[src/rtl/pattern_playback_sequencer.sv]
// ---------------------------------------------------------------------------
// pattern_playback_sequencer
//
// Purpose:
//   Feeds the 00/11 consecutive-bit detector from one of two sources:
//     - live debounced button pulses (manual mode, IDLE only), or
//     - a latched bit sequence of 1..MAX_LEN bits, played LSB first, with one
//       bit issued every STEP_CYCLES clocks.
//   Also counts detector hits since the last accepted start, and reports
//   busy/done for the playback run.
//
// Optional feature (macro SEQ_LOOP_EN):
//   When defined, playback wraps from the last bit back to bit 0 and runs until
//   stop_pulse or reset. The DONE state is never entered and done stays 0.
//   When undefined, a single pass is played and done pulses at the end.
//
// Ports:
//   clk          in   system clock
//   reset        in   synchronous, active-high reset
//   btn0_pulse   in   manual '0' entry (1-cycle pulse)
//   btn2_pulse   in   manual '1' entry (1-cycle pulse)
//   start_pulse  in   begin playback (1-cycle pulse)
//   stop_pulse   in   abort playback (1-cycle pulse)
//   seq_data     in   sequence bits, bit 0 played first
//   seq_len      in   number of bits to play, 1..MAX_LEN
//   det_00       in   detector 00 hit pulse
//   det_11       in   detector 11 hit pulse
//   bit0_pulse   out  '0' entry to the detector
//   bit1_pulse   out  '1' entry to the detector
//   busy         out  playback in progress
//   done         out  1-cycle pulse when a run completes normally
//   bit_index    out  index of the bit currently or last issued
//   cnt_00       out  saturating count of 00 hits since last accepted start
//   cnt_11       out  saturating count of 11 hits since last accepted start
// ---------------------------------------------------------------------------
module pattern_playback_sequencer #(
    parameter int MAX_LEN     = 16,
    parameter int LEN_W       = 5,
    parameter int STEP_CYCLES = 50_000_000,
    parameter int CNT_W       = 8
) (
    input  logic               clk,
    input  logic               reset,
    input  logic               btn0_pulse,
    input  logic               btn2_pulse,
    input  logic               start_pulse,
    input  logic               stop_pulse,
    input  logic [MAX_LEN-1:0] seq_data,
    input  logic [LEN_W-1:0]   seq_len,
    input  logic               det_00,
    input  logic               det_11,
    output logic               bit0_pulse,
    output logic               bit1_pulse,
    output logic               busy,
    output logic               done,
    output logic [LEN_W-1:0]   bit_index,
    output logic [CNT_W-1:0]   cnt_00,
    output logic [CNT_W-1:0]   cnt_11
);

    // Timer counts 0..STEP_CYCLES-2 inside WAIT.
    localparam int TMR_W = (STEP_CYCLES > 2) ? $clog2(STEP_CYCLES) : 1;

    typedef enum logic [1:0] {
        S_IDLE  = 2'd0,
        S_ISSUE = 2'd1,
        S_WAIT  = 2'd2,
        S_DONE  = 2'd3
    } state_t;

    state_t             state_q;
    logic [MAX_LEN-1:0] seq_q;
    logic [LEN_W-1:0]   len_q;
    logic [LEN_W-1:0]   idx_q;
    logic [TMR_W-1:0]   tmr_q;
    logic               b0_q;
    logic               b1_q;
    logic               busy_q;
    logic               done_q;
    logic [CNT_W-1:0]   c00_q;
    logic [CNT_W-1:0]   c11_q;
    logic [CNT_W-1:0]   c00_d;
    logic [CNT_W-1:0]   c11_d;

    logic               len_ok;
    logic               start_ok;
    logic               last_bit;
    logic               step_end;
    logic [LEN_W-1:0]   idx_inc;
    logic               next_bit;

    assign len_ok   = (seq_len != '0) && (seq_len <= LEN_W'(MAX_LEN));
    assign start_ok = (state_q == S_IDLE) && start_pulse && len_ok;
    assign last_bit = (idx_q == (len_q - LEN_W'(1)));
    assign step_end = (tmr_q == TMR_W'(STEP_CYCLES - 2));
    assign idx_inc  = idx_q + LEN_W'(1);

    // Bit to issue on the next step; explicit mux keeps the index width
    // independent of the sequence width.
    always_comb begin
        next_bit = 1'b0;
        for (int i = 0; i < MAX_LEN; i++) begin
            if (idx_inc == LEN_W'(i)) begin
                next_bit = seq_q[i];
            end
        end
    end

    // Hit counters: an accepted start clears them and swallows a same-cycle hit.
    always_comb begin
        c00_d = c00_q;
        c11_d = c11_q;
        if (start_ok) begin
            c00_d = '0;
            c11_d = '0;
        end else begin
            if (det_00 && (c00_q != '1)) c00_d = c00_q + CNT_W'(1);
            if (det_11 && (c11_q != '1)) c11_d = c11_q + CNT_W'(1);
        end
    end

    always_ff @(posedge clk) begin
        if (reset) begin
            c00_q <= '0;
            c11_q <= '0;
        end else begin
            c00_q <= c00_d;
            c11_q <= c11_d;
        end
    end

    // Control FSM; every output is a register updated here.
    always_ff @(posedge clk) begin
        if (reset) begin
            state_q <= S_IDLE;
            seq_q   <= '0;
            len_q   <= '0;
            idx_q   <= '0;
            tmr_q   <= '0;
            b0_q    <= 1'b0;
            b1_q    <= 1'b0;
            busy_q  <= 1'b0;
            done_q  <= 1'b0;
        end else begin
            // Pulses default low every cycle.
            b0_q   <= 1'b0;
            b1_q   <= 1'b0;
            done_q <= 1'b0;
            case (state_q)
                S_IDLE: begin
                    if (start_ok) begin
                        seq_q   <= seq_data;
                        len_q   <= seq_len;
                        idx_q   <= '0;
                        b0_q    <= ~seq_data[0];
                        b1_q    <= seq_data[0];
                        busy_q  <= 1'b1;
                        state_q <= S_ISSUE;
                    end else if (btn0_pulse ^ btn2_pulse) begin
                        // Simultaneous buttons are ambiguous and dropped.
                        b0_q <= btn0_pulse;
                        b1_q <= btn2_pulse;
                    end
                end
                S_ISSUE: begin
                    if (stop_pulse) begin
                        busy_q  <= 1'b0;
                        state_q <= S_IDLE;
                    end else begin
                        tmr_q   <= '0;
                        state_q <= S_WAIT;
                    end
                end
                S_WAIT: begin
                    if (stop_pulse) begin
                        busy_q  <= 1'b0;
                        state_q <= S_IDLE;
                    end else if (step_end) begin
                        if (last_bit) begin
`ifdef SEQ_LOOP_EN
                            idx_q   <= '0;
                            b0_q    <= ~seq_q[0];
                            b1_q    <= seq_q[0];
                            state_q <= S_ISSUE;
`else
                            done_q  <= 1'b1;
                            busy_q  <= 1'b0;
                            state_q <= S_DONE;
`endif
                        end else begin
                            idx_q   <= idx_inc;
                            b0_q    <= ~next_bit;
                            b1_q    <= next_bit;
                            state_q <= S_ISSUE;
                        end
                    end else begin
                        tmr_q <= tmr_q + TMR_W'(1);
                    end
                end
                S_DONE: begin
                    state_q <= S_IDLE;
                end
                default: begin
                    busy_q  <= 1'b0;
                    state_q <= S_IDLE;
                end
            endcase
        end
    end

    assign bit0_pulse = b0_q;
    assign bit1_pulse = b1_q;
    assign busy       = busy_q;
    assign done       = done_q;
    assign bit_index  = idx_q;
    assign cnt_00     = c00_q;
    assign cnt_11     = c11_q;

endmodule

[config.mk]
export PLATFORM = ihp-sg13g2
export DESIGN_NAME = pattern_playback_sequencer
export DESIGN_NICKNAME = d
export VERILOG_FILES = /design/src/rtl/pattern_playback_sequencer.sv
export SDC_FILE = /design/constraint.sdc
export NUM_CORES = 1
export LEC_CHECK = 0
export ABC_AREA = 0
export BUFFER_PORTS_ARGS = -buffer_cell sg13g2_buf_2
export CAP_MARGIN = 20
export CORE_MARGIN = 24
export CORE_UTILIZATION = 40
export CTS_BUF_LIST = sg13g2_buf_4 sg13g2_buf_8
export CTS_CLUSTER_DIAMETER = 200
export DETAILED_ROUTE_END_ITERATION = 10
export PLACE_DENSITY = 0.58
export SETUP_SLACK_MARGIN = 0.02
export SLEW_MARGIN = 0
export SYNTH_ARGS = -nofsm -noshare
export SYNTH_HDL_FRONTEND = slang
export SYNTH_SLANG_ARGS = --single-unit
[constraint.sdc]
create_clock -name clk -period 4.3 [get_ports clk]
set_input_delay 0.86 -clock clk [delete_from_list [all_inputs] [get_ports clk]]
set_output_delay 0.86 -clock clk [all_outputs]
set_load 0.03 [all_outputs]
[ihp-sg13g2_excerpts/config.mk]
# From ihp-sg13g2/config.mk (excerpt)
# The design's config.mk overrides what is set with ?=.
export DONT_USE_CELLS += \
sg13g2_lgcp_1 \
sg13g2_sighold \
sg13g2_slgcp_1 \
sg13g2_dfrbp_2
export CORE_MARGIN ?= 17.5
export PLACE_DENSITY ?= 0.65
export MIN_ROUTING_LAYER    ?= Metal2
export MAX_ROUTING_LAYER    ?= Metal5
[ihp-sg13g2_excerpts/tech.lef]
# From ihp-sg13g2/lef/sg13g2_tech.lef (excerpt)
LAYER Metal2
  TYPE ROUTING ;
  DIRECTION VERTICAL ;
  PITCH 0.48 ;
  WIDTH 0.20 ;
END Metal2
LAYER Metal3
  TYPE ROUTING ;
  DIRECTION HORIZONTAL ;
  PITCH 0.42 ;
  WIDTH 0.20 ;
END Metal3
LAYER Metal4
  TYPE ROUTING ;
  DIRECTION VERTICAL ;
  PITCH 0.48 ;
  WIDTH 0.20 ;
END Metal4
LAYER Metal5
  TYPE ROUTING ;
  DIRECTION HORIZONTAL ;
  PITCH 0.42 ;
  WIDTH 0.20 ;
END Metal5
# From ihp-sg13g2/lef/sg13g2_stdcell.lef (excerpt)
SITE CoreSite
  CLASS CORE ;
  SIZE 0.48 BY 3.78 ;
END CoreSite
[ihp-sg13g2_excerpts/setRC.tcl]
# From ihp-sg13g2/setRC.tcl (excerpt)
# kohm/um and pF/um, for estimates until the routed wires are extracted.
set_layer_rc -layer Metal2 -resistance 2.53519E-03 -capacitance 1.69121E-04
set_layer_rc -layer Metal3 -resistance 1.54329E-03 -capacitance 1.82832E-04
set_layer_rc -layer Metal4 -resistance 6.31424E-04 -capacitance 1.66454E-04
set_layer_rc -layer Metal5 -resistance 6.84051E-04 -capacitance 8.57431E-05
set_wire_rc -signal -resistance 2.07259E-03 -capacitance 1.73072E-04
set_wire_rc -clock -resistance 2.48603E-03 -capacitance 1.44812E-04
[ihp-sg13g2_excerpts/cells.lib]
/* Parts of the Liberty data used for synthesis and timing (excerpt, values as in the source). It
   holds, for a selection of cell families, the type with the most total area after synthesis of run
   1. It also covers part of the worst setup path after layout of run 1. Some of that path's arcs
   have their delay table, with only the index points near the path's slews and loads. The other
   tables are samples, cut to their first index points. Everything else is left out. */
/* ihp-sg13g2/lib/sg13g2_stdcell_typ_1p20V_25C.lib */
library (sg13g2_stdcell_typ_1p20V_25C) {
  delay_model : table_lookup;
  capacitive_load_unit (1,pf);
  leakage_power_unit : "1pW";
  time_unit : "1ns";
  voltage_unit : "1V";
  nom_temperature : 25;
  nom_voltage : 1.2;
  operating_conditions (sg13g2_stdcell_typ_1p20V_25C) {
    process : 1;
    temperature : 25;
    voltage : 1.2;
  }
  lu_table_template (TIMING_DELAY_7x7ds1) {
    variable_1 : input_net_transition;
    variable_2 : total_output_net_capacitance;
  }
  power_lut_template (passive_POWER_7x1ds1) {
    variable_1 : input_transition_time;
  }
  cell (sg13g2_a21oi_1) {
    area : 9.072;
    cell_leakage_power : 114.477;
    pin (Y) {
      direction : "output";
      function : "!((A1*A2)+B1)";
      max_capacitance : 0.3;
      timing () {
        related_pin : "A1";
        timing_sense : negative_unate;
        timing_type : combinational;
        cell_rise (TIMING_DELAY_7x7ds1) {
          index_1 ("0.0186, 0.0966");
          index_2 ("0.001, 0.0234, 0.039");
          values ( \
            "0.0469102, 0.178703, 0.268736", \
            "0.0726478, 0.211162, 0.301619" \
          );
        }
      }
    }
    pin (A1) {
      direction : "input";
      capacitance : 0.00301392;
    }
    pin (A2) {
      direction : "input";
      capacitance : 0.00304949;
    }
    pin (B1) {
      direction : "input";
      capacitance : 0.00287829;
    }
  }
  cell (sg13g2_buf_1) {
    area : 7.2576;
    pin (X) {
      direction : "output";
      function : "A";
      max_capacitance : 0.3;
      timing () {
        related_pin : "A";
        timing_sense : positive_unate;
        timing_type : combinational;
        cell_rise (TIMING_DELAY_7x7ds1) {
          index_1 ("0.0186, 0.0966, 0.174, 0.3294");
          index_2 ("0.0234, 0.039");
          values ( \
            "0.115315, 0.158891", \
            "0.149228, 0.192875", \
            "0.170779, 0.214343", \
            "0.202704, 0.246186" \
          );
        }
      }
    }
    pin (A) {
      direction : "input";
      capacitance : 0.00226339;
    }
  }
  cell (sg13g2_buf_2) {
    area : 9.072;
    pin (X) {
      direction : "output";
      function : "A";
      max_capacitance : 0.6;
      timing () {
        related_pin : "A";
        timing_sense : positive_unate;
        timing_type : combinational;
        cell_fall (TIMING_DELAY_7x7ds1) {
          index_1 ("0.0186, 0.0966");
          index_2 ("0.001, 0.0468");
          values ( \
            "0.0610477, 0.122568", \
            "0.0973287, 0.160149" \
          );
        }
      }
    }
    pin (A) {
      direction : "input";
      capacitance : 0.00261926;
    }
  }
  cell (sg13g2_dfrbpq_1) {
    area : 48.9888;
    cell_leakage_power : 510.516;
    pin (Q) {
      direction : "output";
      function : "IQ";
      max_capacitance : 0.3;
    }
    pin (CLK) {
      direction : "input";
      capacitance : 0.00276968;
      internal_power () {
        rise_power (passive_POWER_7x1ds1) {
          index_1 ("0.0186, 0.0966, 0.174");
          values ( \
            "0.0110468, 0.0106605, 0.0106869" \
          );
        }
      }
    }
    pin (D) {
      direction : "input";
      capacitance : 0.00141962;
    }
    pin (RESET_B) {
      direction : "input";
      capacitance : 0.00508666;
    }
    ff (IQ,IQN) {
      clear : "RESET_B'";
      clocked_on : "CLK";
      next_state : "D";
    }
  }
  cell (sg13g2_nand2_1) {
    area : 7.2576;
    cell_leakage_power : 81.2456;
    pin (Y) {
      direction : "output";
      function : "!(A*B)";
      max_capacitance : 0.3;
      timing () {
        related_pin : "B";
        timing_sense : negative_unate;
        timing_type : combinational;
        cell_fall (TIMING_DELAY_7x7ds1) {
          index_1 ("0.0966, 0.174, 0.3294");
          index_2 ("0.001, 0.0234");
          values ( \
            "0.0596944, 0.16506", \
            "0.0739712, 0.196359", \
            "0.0923331, 0.247586" \
          );
        }
      }
    }
    pin (A) {
      direction : "input";
      capacitance : 0.00288593;
    }
    pin (B) {
      direction : "input";
      capacitance : 0.00297812;
    }
  }
  cell (sg13g2_nor2b_1) {
    area : 9.072;
    pin (Y) {
      direction : "output";
      function : "!(A+!B_N)";
      max_capacitance : 0.3;
      timing () {
        related_pin : "B_N";
        timing_sense : positive_unate;
        timing_type : combinational;
        cell_rise (TIMING_DELAY_7x7ds1) {
          index_1 ("0.0966, 0.174, 0.3294");
          index_2 ("0.001, 0.0234");
          values ( \
            "0.105429, 0.236985", \
            "0.126989, 0.258726", \
            "0.15766, 0.290193" \
          );
        }
      }
    }
    pin (A) {
      direction : "input";
      capacitance : 0.00292348;
    }
    pin (B_N) {
      direction : "input";
      capacitance : 0.00226593;
    }
  }
  cell (sg13g2_o21ai_1) {
    area : 9.072;
    cell_leakage_power : 126.64;
    pin (Y) {
      direction : "output";
      function : "!((A1+A2)*B1)";
      max_capacitance : 0.3;
    }
    pin (A1) {
      direction : "input";
      capacitance : 0.00337155;
    }
    pin (A2) {
      direction : "input";
      capacitance : 0.0033406;
    }
    pin (B1) {
      direction : "input";
      capacitance : 0.00320963;
    }
  }
  cell (sg13g2_xnor2_1) {
    area : 14.5152;
    pin (Y) {
      direction : "output";
      function : "!(A^B)";
      max_capacitance : 0.3;
      timing () {
        related_pin : "B";
        timing_sense : non_unate;
        timing_type : combinational;
        cell_rise (TIMING_DELAY_7x7ds1) {
          index_1 ("0.174, 0.3294");
          index_2 ("0.001, 0.0234");
          values ( \
            "0.0931871, 0.250497", \
            "0.117208, 0.310498" \
          );
        }
      }
    }
    pin (A) {
      direction : "input";
      capacitance : 0.00562179;
    }
    pin (B) {
      direction : "input";
      capacitance : 0.00508831;
    }
  }
}
======== Cells and area after synthesis of run 1, for the excerpt's cell types ========
instances and area
  cell type                      number  area (µm²)
  dfrbpq_1                       74      3625.2
  a21oi_1                        58      526.2
  nand2_1                        67      486.3
  o21ai_1                        32      290.3
  xnor2_1                        11      159.7
  buf_1                          19      137.9
  buf_2                          9       81.6
  nor2b_1                        7       63.5
  types not in the excerpt (26)  232     2498.3
  total                          509     7868.9

======== Slew, load and delay along the final worst setup path of run 1 ========
Extracted parasitics: loads include the wires, and delays are computed at the effective capacitance, not at the whole load.
start of the path
  path kind ............................... in2reg
  input arrival ........................... 0.8600 ns
arcs
  cell type  arc       edges         input wire delay (ns)  input slew (ns)  fanout  load capacitance (pF)  cell delay (ns)  output arrival (ns)
  buf_2      A -> X    fall -> fall  0.0000                 0.0001           2       0.0077                 0.0614           0.9215
  nor4_1     A -> Y    fall -> rise  0.0001                 0.0242           3       0.0147                 0.2810           1.2026
  xnor2_1    B -> Y    rise -> rise  0.0000                 0.3023           2       0.0083                 0.1738           1.3765
  nor2b_1    B_N -> Y  rise -> rise  0.0001                 0.1367           5       0.0192                 0.2237           1.6003
  buf_1      A -> X    rise -> rise  0.0002                 0.1818           5       0.0321                 0.1963           1.7968
  buf_1      A -> X    rise -> rise  0.0008                 0.1372           8       0.0364                 0.1966           1.9942
  nand2_1    B -> Y    rise -> fall  0.0003                 0.1540           1       0.0044                 0.0884           2.0829
  a21oi_1    A1 -> Y   fall -> rise  0.0000                 0.0517           1       0.0038                 0.0744           2.1573
end of the path
  arrival ................................. 2.1574 ns
  data required time ...................... 4.3989 ns
  setup slack ............................. 2.2416 ns

==> results.yml, run 1 <==
clock_network:
  clk_pin_slew_ps: 30
  ctsHoldBuffers: 0
  clockBufferDepth: 2
  clk_latency_ps: 230
  cts_max_level: 4
  cts.sinks: 74
  cts_tree: "built"
  post-cts-setup-buffer-count: 0
  cts_root_buf: "buf_8"
  numCtsBuffers: 17
  postCtsResizedCells: 0
cells_and_area:
  seq_area_sq_um: 3625
  diodes: 0
  nNetsFinal: 666
  fill_cells: 1150
  drive_above_1_share_pct: 12.01
  multi_input_area_sq_um: 3614
  syn_to_final_growth_pct: 14.13
  final_cell_mix: "74 x dfrbpq_1, 74 x tiehi, 67 x nand2_1"
detailed_routing:
  ant_nets: 0
  wl_metal4_um: 323
  wl_per_cell_um: 22.63
  drc_errors: 0
  drt-total-wl_um: 14510
  vias_per_cell: 5.839
  vias: 3743
  maxUsedRoutingLayer: "Metal5"
  wl_metal2_um: 7187
  first_pass_iters: 4
  drt_iter0_drc: 162
  wl_metal3_um: 6975
outcome:
  status: "complete, but fails checks"
  violations: "max-fanout violations"
worst_setup_path:
  slowest_delay_ps: 280
  cp_cell_sequence: "buf_2, nor4_1, xnor2_1, nor2b_1, buf_1, buf_1, nand2_1, a21oi_1"
  crit_type: "input port to register"
  rr_worst_depth: 8
  r2r-start: "tmr_q[5]"
  cp_max_fo: 8
  cp_data_arrival_time_ps: 2160
  cp_num_buf_inv: 3
  critPathRequiredTime_ps: 4400
  rrSetupSlack_ps: 2270
  r2r_end: "tmr_q[19]"
  crit_path_frequent_cell: "buf_1"
  critPathTopFamily: "simple AND/OR/NAND/NOR gates"
  slowest_stage: "nor4_1"
  cp-start-kind: "input port"
  end_kind: "register"
floorplan:
  tapCellCount: 0
  die_y_um: 188.3
  dieArea_sq_um: 35440
  coreArea_sq_um: 19070
  io_pins: 54
  std_cell_rows: 36
  initial_core_util_pct: 41.26
  die_width_um: 188.3
sta:
  finalCriticalPeriod_ps: 2058
  drv_fanout: 1
  setup_viol: 0
  tightest_slew_ps: 499.7
  max_freq_mhz: 485.8
  relSlewSlack_pct: 80.07
  setup_tns_ps: 0
  final_hold_viol_count: 0
  slew_viol_final: 0
  finalCritPeriodShare_pct: 47.87
  setup_ws_ps: 2242
  rsz0062_at_grt: "no"
  finalClockSkew_ps: 5.239
hold_path:
  hold_depth: 2
  hold_class: "register to register"
  holdPathEnd: "tmr_q[15]"
  hp-start: "tmr_q[15]"
placement:
  hpwlAfterDp_um: 11360
  port_buffers: 53
  place.gp.congestion: 0.5180
  pre_cts_ws_ps: 2015
yosys:
  syn_area_per_cell_sq_um: 15.46
  yosysWarnings: 1
  synth.top_cell.area_share_pct: 46.07
  ys_types: 34
  synth.cell_area_sq_um: 7869
  ys_seq_area_share_pct: 46.07
  yosysTopAreaCell: "dfrbpq_1"
  synth_seq_cells: 74
  ys.flop_type: "dfrbpq_1"
  netlist_instances: 509
  synth_area_leaders: "dfrbpq_1 46%, a21oi_1 6.7%, nand2_1 6.2%"
global_routing:
  grt_pass1_vias: 3858
  globalRoute.totalOverflow: 0
  grt_max_degree: 17
  grt_util_all_layers_pct: 5.676
  grt_first_pass_wirelength_um: 23800
  antenna_found_initial: 0
power_and_ir_drop:
  clockPowerShare_pct: 31.6
  internal_power_mw: 1.269
  p_switching_mw: 0.2411
  p_leak_nw: 664.6
  comb_power_share_pct: 5.0
  swShare_pct: 15.96
  ir_worst_vdd_mv: 3.967
  p_seq_share_pct: 63.4
  power_density_nw_per_um2: 168.3
flow_run:
  maxCapViolations: 0
## sequential cells by signal, indices dropped and copies added, names as in the netlist
name,count
bit_index,5
len_q,5
seq_q,16
busy,1
cnt_00,8
bit1_pulse,1
done,1
state_q,2
tmr_q,26
cnt_11,8
bit0_pulse,1
## final cells by class
cell class | instances | area share, %
flip-flops and latches | 74 | 40.36
repair buffers | 78 | 7.374
clock inverters | 6 | 0.3636
tie cells | 74 | 5.980
inverters | 20 | 1.212
clock buffers | 17 | 4.465
multi-input cells | 372 | 40.24
## power by group through the flow
| stage | Clock (mW) | Sequential (mW) | Combinational (mW) |
|---|---|---|---|
| 5_1_grt | 0.517 | 0.959 | 0.0864 |
| 3_3_place_gp | 0 | 0.966 | 0.0743 |
| 2_1_floorplan | 0 | 0.968 | 0.0483 |
| 6_report | 0.477 | 0.958 | 0.0760 |
| 3_5_place_dp | 0 | 0.967 | 0.0753 |
| 4_1_cts | 0.488 | 0.958 | 0.0757 |
## per-layer routing
| metal | up-vias | global-route usage, % |
|---|---|---|
| Metal3 | 59 | 9.771 |
| Metal1 | 1995 | - |
| Metal2 | 1687 | 13.29 |
| Metal4 | 2 | 0 |
| Metal5 | - | 0 |
## kinds of logic (layout without fill, tap and decap cells)
family          count (synthesis)  in the layout  share of synthesized area, %
simple gates                  237            237                         27.05
xor+xnor                       20             20                         3.689
other cells                     1             74                       0.09223
flops                          74             74                         46.07
mux                            10             10                         2.306
buf+inv                        62            121                         7.909
compound gates                105            105                         12.89
## worst min-delay path, stage by stage, from the launching register on
cell and delay, ps:
dfrbpq_1 180, a21oi_1 50, nor2_1 40
## synth_stat cells (all sizes together) (5+ instances only)
master	n
dfrbpq	74
nand2	67
a21oi	60
buf	42
nor2	40
o21ai	32
nand3	26
inv	20
nand4	18
and2	17
nor3	15
nor4	12
xnor2	11
mux2	10
nand2b	9
xor2	9
nor2b	7
or3	7
a21o	5
a221oi	5
and4	5
nand3b	5
## metrics by stage
| stage | power (mW) | area, sq um | instances | utilization (%) | hold slack [ps] |
|---|---|---|---|---|---|
| global placement | 1.041 | 8548 | 618 | 44.82 | 285.6 |
| detailed placement | 1.042 | 8548 | 618 | 44.82 | 291.2 |
| floorplan | 1.017 | 8399 | 582 | - | 275.0 |
| global route | 1.563 | 8981 | 641 | 47.09 | 315.3 |
| CTS | 1.521 | 8981 | 641 | 47.09 | 300.4 |
| finish | 1.511 | 8981 | 641 | 47.09 | 301.0 |
## worst max path at each step
stage,start,endpoint,slack (ps),depth (start not counted)
6_report,seq_len[3],seq_q[3],2240,8
2_1_floorplan,seq_len[3],len_q[0],2430,7
5_1_grt,tmr_q[5],tmr_q[19],2100,8
3_3_place_gp,seq_len[3],seq_q[15],2110,8
3_5_place_dp,seq_len[3],seq_q[3],2010,8
4_1_cts,seq_len[3],seq_q[3],2260,8
Power figures use the tool's default switching activity.
==> inputs of run 2 (changes only) <==
Settings changed: PLACE_DENSITY 0.58 to 0.6.
Clock period 4.3 ns to 1.8 ns, I/O delays scaled along.
==> results.yml, run 2 (synthesis gave the netlist of run 1 again) <==
sta:
  finalClockSkew_ps: 7.247
  tightest_slew_ps: 375.9
  final_hold_viol_count: 0
  max_freq_mhz: 635.1
  rsz0062_at_grt: "no"
  finalCritPeriodShare_pct: 87.48
  relSlewSlack_pct: 85.01
  slew_viol_final: 0
  setup_viol: 0
  setup_tns_ps: 0
  drv_fanout: 1
  finalCriticalPeriod_ps: 1575
  holdWs_ps: 300.3
cells_and_area:
  final_cell_mix: "74 x dfrbpq_1, 74 x tiehi, 67 x nand2_1"
  regMostFlops: "tmr_q"
  fin_cells: 652
  multi_input_area_sq_um: 3625
  syn_to_final_growth_pct: 15.40
  nNetsFinal: 677
  reg_top3: "tmr_q (26), seq_q (16)"
  fill_cells: 1193
  diodes: 0
  seq_area_sq_um: 3625
  post-route-util_pct: 47.61
  drive_above_1_share_pct: 12.27
  largest_reg_flops: 26
detailed_routing:
  drt_iter0_drc: 173
  wl_metal2_um: 6872
  vias_per_cell: 5.756
  vias: 3753
  wl_metal4_um: 445
  first_pass_iters: 4
  ant_nets: 0
  drt-total-wl_um: 14320
  wl_per_cell_um: 21.97
  wl_metal3_um: 7006
  drc_errors: 0
worst_setup_path:
  cp_data_arrival_time_ps: 1670
  end_kind: "register"
  cp_max_fo: 8
  rr_worst_depth: 9
  crit_type: "register to register"
  critPathRequiredTime_ps: 1900
  cp-start-kind: "register"
floorplan:
  die_width_um: 188.3
  io_pins: 54
  initial_core_util_pct: 41.26
  die_y_um: 188.3
  tapCellCount: 0
  dieArea_sq_um: 35440
  coreArea_sq_um: 19070
  std_cell_rows: 36
clock_network:
  cts_root_buf: "buf_8"
  cts_tree: "built"
  clk_pin_slew_ps: 30
  ctsHoldBuffers: 0
  clk_latency_ps: 230
  clockBufferDepth: 2
  cts_max_level: 4
  numCtsBuffers: 17
  cts.sinks: 74
power_and_ir_drop:
  p_leak_nw: 648.4
  power_density_nw_per_um2: 397.6
  ir_worst_vdd_mv: 4.255
  p_seq_share_pct: 63.4
  internal_power_mw: 3.036
  clockPowerShare_pct: 31.5
  swShare_pct: 15.90
  p_switching_mw: 0.5739
  comb_power_share_pct: 5.1
global_routing:
  antenna_found_initial: 0
  grt_max_degree: 17
  grt_first_pass_wirelength_um: 24000
  globalRoute.totalOverflow: 0
  grt_pass1_vias: 3980
  grt_util_all_layers_pct: 5.725
placement:
  port_buffers: 53
  numPlacedInstances: 628
  hpwlAfterDp_um: 11220
  place.gp.congestion: 0.5146
hold_path:
  hold_class: "register to register"
  hold_depth: 2
outcome:
  violations: "max-fanout violations"
  status: "complete, but fails checks"
flow_run:
  maxCapViolations: 0
==> run 2: routing by layer <==
metal	vias up	part of all wire [%]	track usage [%]
Metal1	2020	-	-
Metal2	1666	48	13.33
Metal3	67	49	9.915
Metal4	0	3.1	0
Metal5	-	0	0
==> run 2: layout make-up <==
type	instances	share of cell area, %
Clock inverter	6	0.3596
Sequential cell	74	39.92
Clock buffer	17	4.416
Inverter	20	1.199
Tie cell	74	5.914
Multi-Input combinational cell	372	39.92
Timing Repair Buffer	89	8.272
==> run 2: through the flow <==
stage / total power, mW / cell area (sq um) / worst slack (ps)
floorplan: 2.429 / 8399 / 426.1
detailed placement: 2.494 / 8629 / 48.19
CTS: 3.651 / 9063 / 178.9
finish: 3.611 / 9081 / 225.4
global placement: 2.491 / 8629 / 161.3
global route: 3.743 / 9081 / 61.14
==> run 2: power groups by stage <==
stage	combinational, mW	sequential (mW)	clock (mW)
3_5_place_dp	0.184	2.31	0
4_1_cts	0.185	2.29	1.18
5_1_grt	0.212	2.29	1.24
6_report	0.185	2.29	1.14
2_1_floorplan	0.115	2.31	0
3_3_place_gp	0.182	2.31	0
==> run 2: worst max-delay path, cell delays in order, from the launching register on <==
cell      delay [ps]
dfrbpq_1         240
nor4_1           220
nand4_1          160
buf_1            110
nor4_2           160
buf_1            200
buf_1            150
nor3_1            60
o21ai_1           90
a21oi_1           70
==> run 2: worst paths after layout <==
check	to	from	slack, ps
min reg2reg	seq_q[3]	seq_q[3]	300
max	tmr_q[21]	tmr_q[0]	230
max reg2reg	tmr_q[21]	tmr_q[0]	230
min	seq_q[3]	seq_q[3]	300
==> run 2: repair_timing <==
action,4_1_cts,5_1_grt
endpoints found under the setup margin,0,3
hold endpoints to repair,0,0
resized for setup,0,1
setup buffers,0,1
==> inputs of run 3 (changes only) <==
Settings changed: CELL_PAD_IN_SITES_DETAIL_PLACEMENT set to 1, CELL_PAD_IN_SITES_GLOBAL_PLACEMENT set to 1, PLACE_DENSITY 0.6 to 0.73, REMOVE_ABC_BUFFERS set to 1, TNS_END_PERCENT set to 10.
==> results.yml, run 3 (synthesis gave the netlist of run 1 again) <==
flow_run:
  maxCapViolations: 0
placement:
  pre_cts_ws_ps: 116.8
  port_buffers: 53
  place.gp.congestion: 0.5006
  hpwlAfterDp_um: 12680
sta:
  setup_viol: 0
  finalClockSkew_ps: 14.69
  tightest_slew_ps: 286.9
  setup_ws_ps: 193.5
  slew_viol_final: 0
  setup_tns_ps: 0
  final_hold_viol_count: 0
  drv_fanout: 1
  rsz0062_at_grt: "no"
  finalCritPeriodShare_pct: 89.25
  relSlewSlack_pct: 88.56
  max_freq_mhz: 622.5
  finalCriticalPeriod_ps: 1606
floorplan:
  std_cell_rows: 36
  die_y_um: 188.3
  die_width_um: 188.3
  initial_core_util_pct: 41.26
  coreArea_sq_um: 19070
  io_pins: 54
  tapCellCount: 0
  dieArea_sq_um: 35440
cells_and_area:
  largest_reg_flops: 26
  nNetsFinal: 675
  regMostFlops: "tmr_q"
  fill_cells: 1392
  syn_to_final_growth_pct: 15.26
  diodes: 0
  reg_top3: "tmr_q (26), seq_q (16)"
  final_cell_mix: "74 x dfrbpq_1, 74 x tiehi, 67 x nand2_1"
  drive_above_1_share_pct: 12.62
global_routing:
  grt_pass1_vias: 4082
  grt_first_pass_wirelength_um: 26050
  antenna_found_initial: 0
  grt_max_degree: 17
  globalRoute.totalOverflow: 0
  grt_util_all_layers_pct: 6.234
detailed_routing:
  wl_per_cell_um: 24.60
  vias_per_cell: 5.849
  drc_errors: 0
  drt-total-wl_um: 15990
  ant_nets: 0
  drt_iter0_drc: 198
  vias: 3802
  first_pass_iters: 4
worst_setup_path:
  critPathTopFamily: "simple AND/OR/NAND/NOR gates"
  slowest_stage: "or4_1"
  cp_data_arrival_time_ps: 1700
  cp_max_fo: 8
  critPathRequiredTime_ps: 1890
  cp-start-kind: "register"
  crit_type: "register to register"
  cp_cell_sequence: "nor4_1, nand4_1, or4_1, a21oi_2, buf_2, o21ai_1, a21oi_1"
  slowest_delay_ps: 300
  cp_num_buf_inv: 1
  end_kind: "register"
clock_network:
  cts_tree: "built"
  clockBufferDepth: 2
  cts_max_level: 4
  post-cts-setup-buffer-count: 0
  postCtsResizedCells: 0
  ctsHoldBuffers: 0
  numCtsBuffers: 17
  cts_root_buf: "buf_8"
  cts.sinks: 74
  clk_latency_ps: 240
  clk_pin_slew_ps: 30
power_and_ir_drop:
  ir_worst_vdd_mv: 5.216
  p_total_mw: 3.632
  p_leak_nw: 592.5
  power_density_nw_per_um2: 400.4
outcome:
  status: "complete, but fails checks"
  violations: "max-fanout violations"
hold_path:
  hold_class: "input port to register"
==> run 3: area by class of cell <==
type / count / area [sq um] / share of cell area (%)
clock inverter: 6 / 32.66 / 0.3601
timing repair buffer: 87 / 751.2 / 8.282
tie: 74 / 537.1 / 5.921
sequential: 74 / 3625 / 39.97
clock buffer: 17 / 401.0 / 4.421
inverter: 20 / 108.9 / 1.200
multi-input combinational: 372 / 3614 / 39.85
==> run 3: tightest hold or removal path: stages <==
cell and delay, ps:
buf_2 60, nand2_1 30, a21oi_1 50
==> run 3: worst paths after layout <==
path                 from        end  slack, ps  cells past startpoint
max              tmr_q[0]   tmr_q[1]        190                      7
min          seq_data[11]  seq_q[11]        290                      3
max reg2reg      tmr_q[0]   tmr_q[1]        190                      7
min reg2reg      seq_q[7]   seq_q[7]        300                      2
==> run 3: metrics by stage <==
step                utilization (%)  instances  area (sq um)  hold WS, ps
finish                        47.56        650          9070        294.5
global route                  47.56        650          9070        252.6
CTS                           47.55        650          9068        288.6
detailed placement            45.27        627          8635        296.8
global placement              45.27        627          8635        285.4
floorplan                         -        540          7885        269.0
==> run 3: where the power goes <==
group / internal (mW) / switching (mW) / total [mW]
registers: 2.27 / 0.0171 / 2.29
clock network: 0.696 / 0.459 / 1.16
logic: 0.0689 / 0.120 / 0.189
total: 3.04 / 0.596 / 3.63
==> run 3: metal layers <==
| layer | vias up | routed length (um) | global-route usage (%) |
|---|---|---|---|
| Metal5 | - | 0 | 0 |
| Metal4 | 0 | 421 | 0 |
| Metal3 | 65 | 6932 | 9.646 |
| Metal2 | 1718 | 8636 | 15.99 |
| Metal1 | 2019 | - | - |
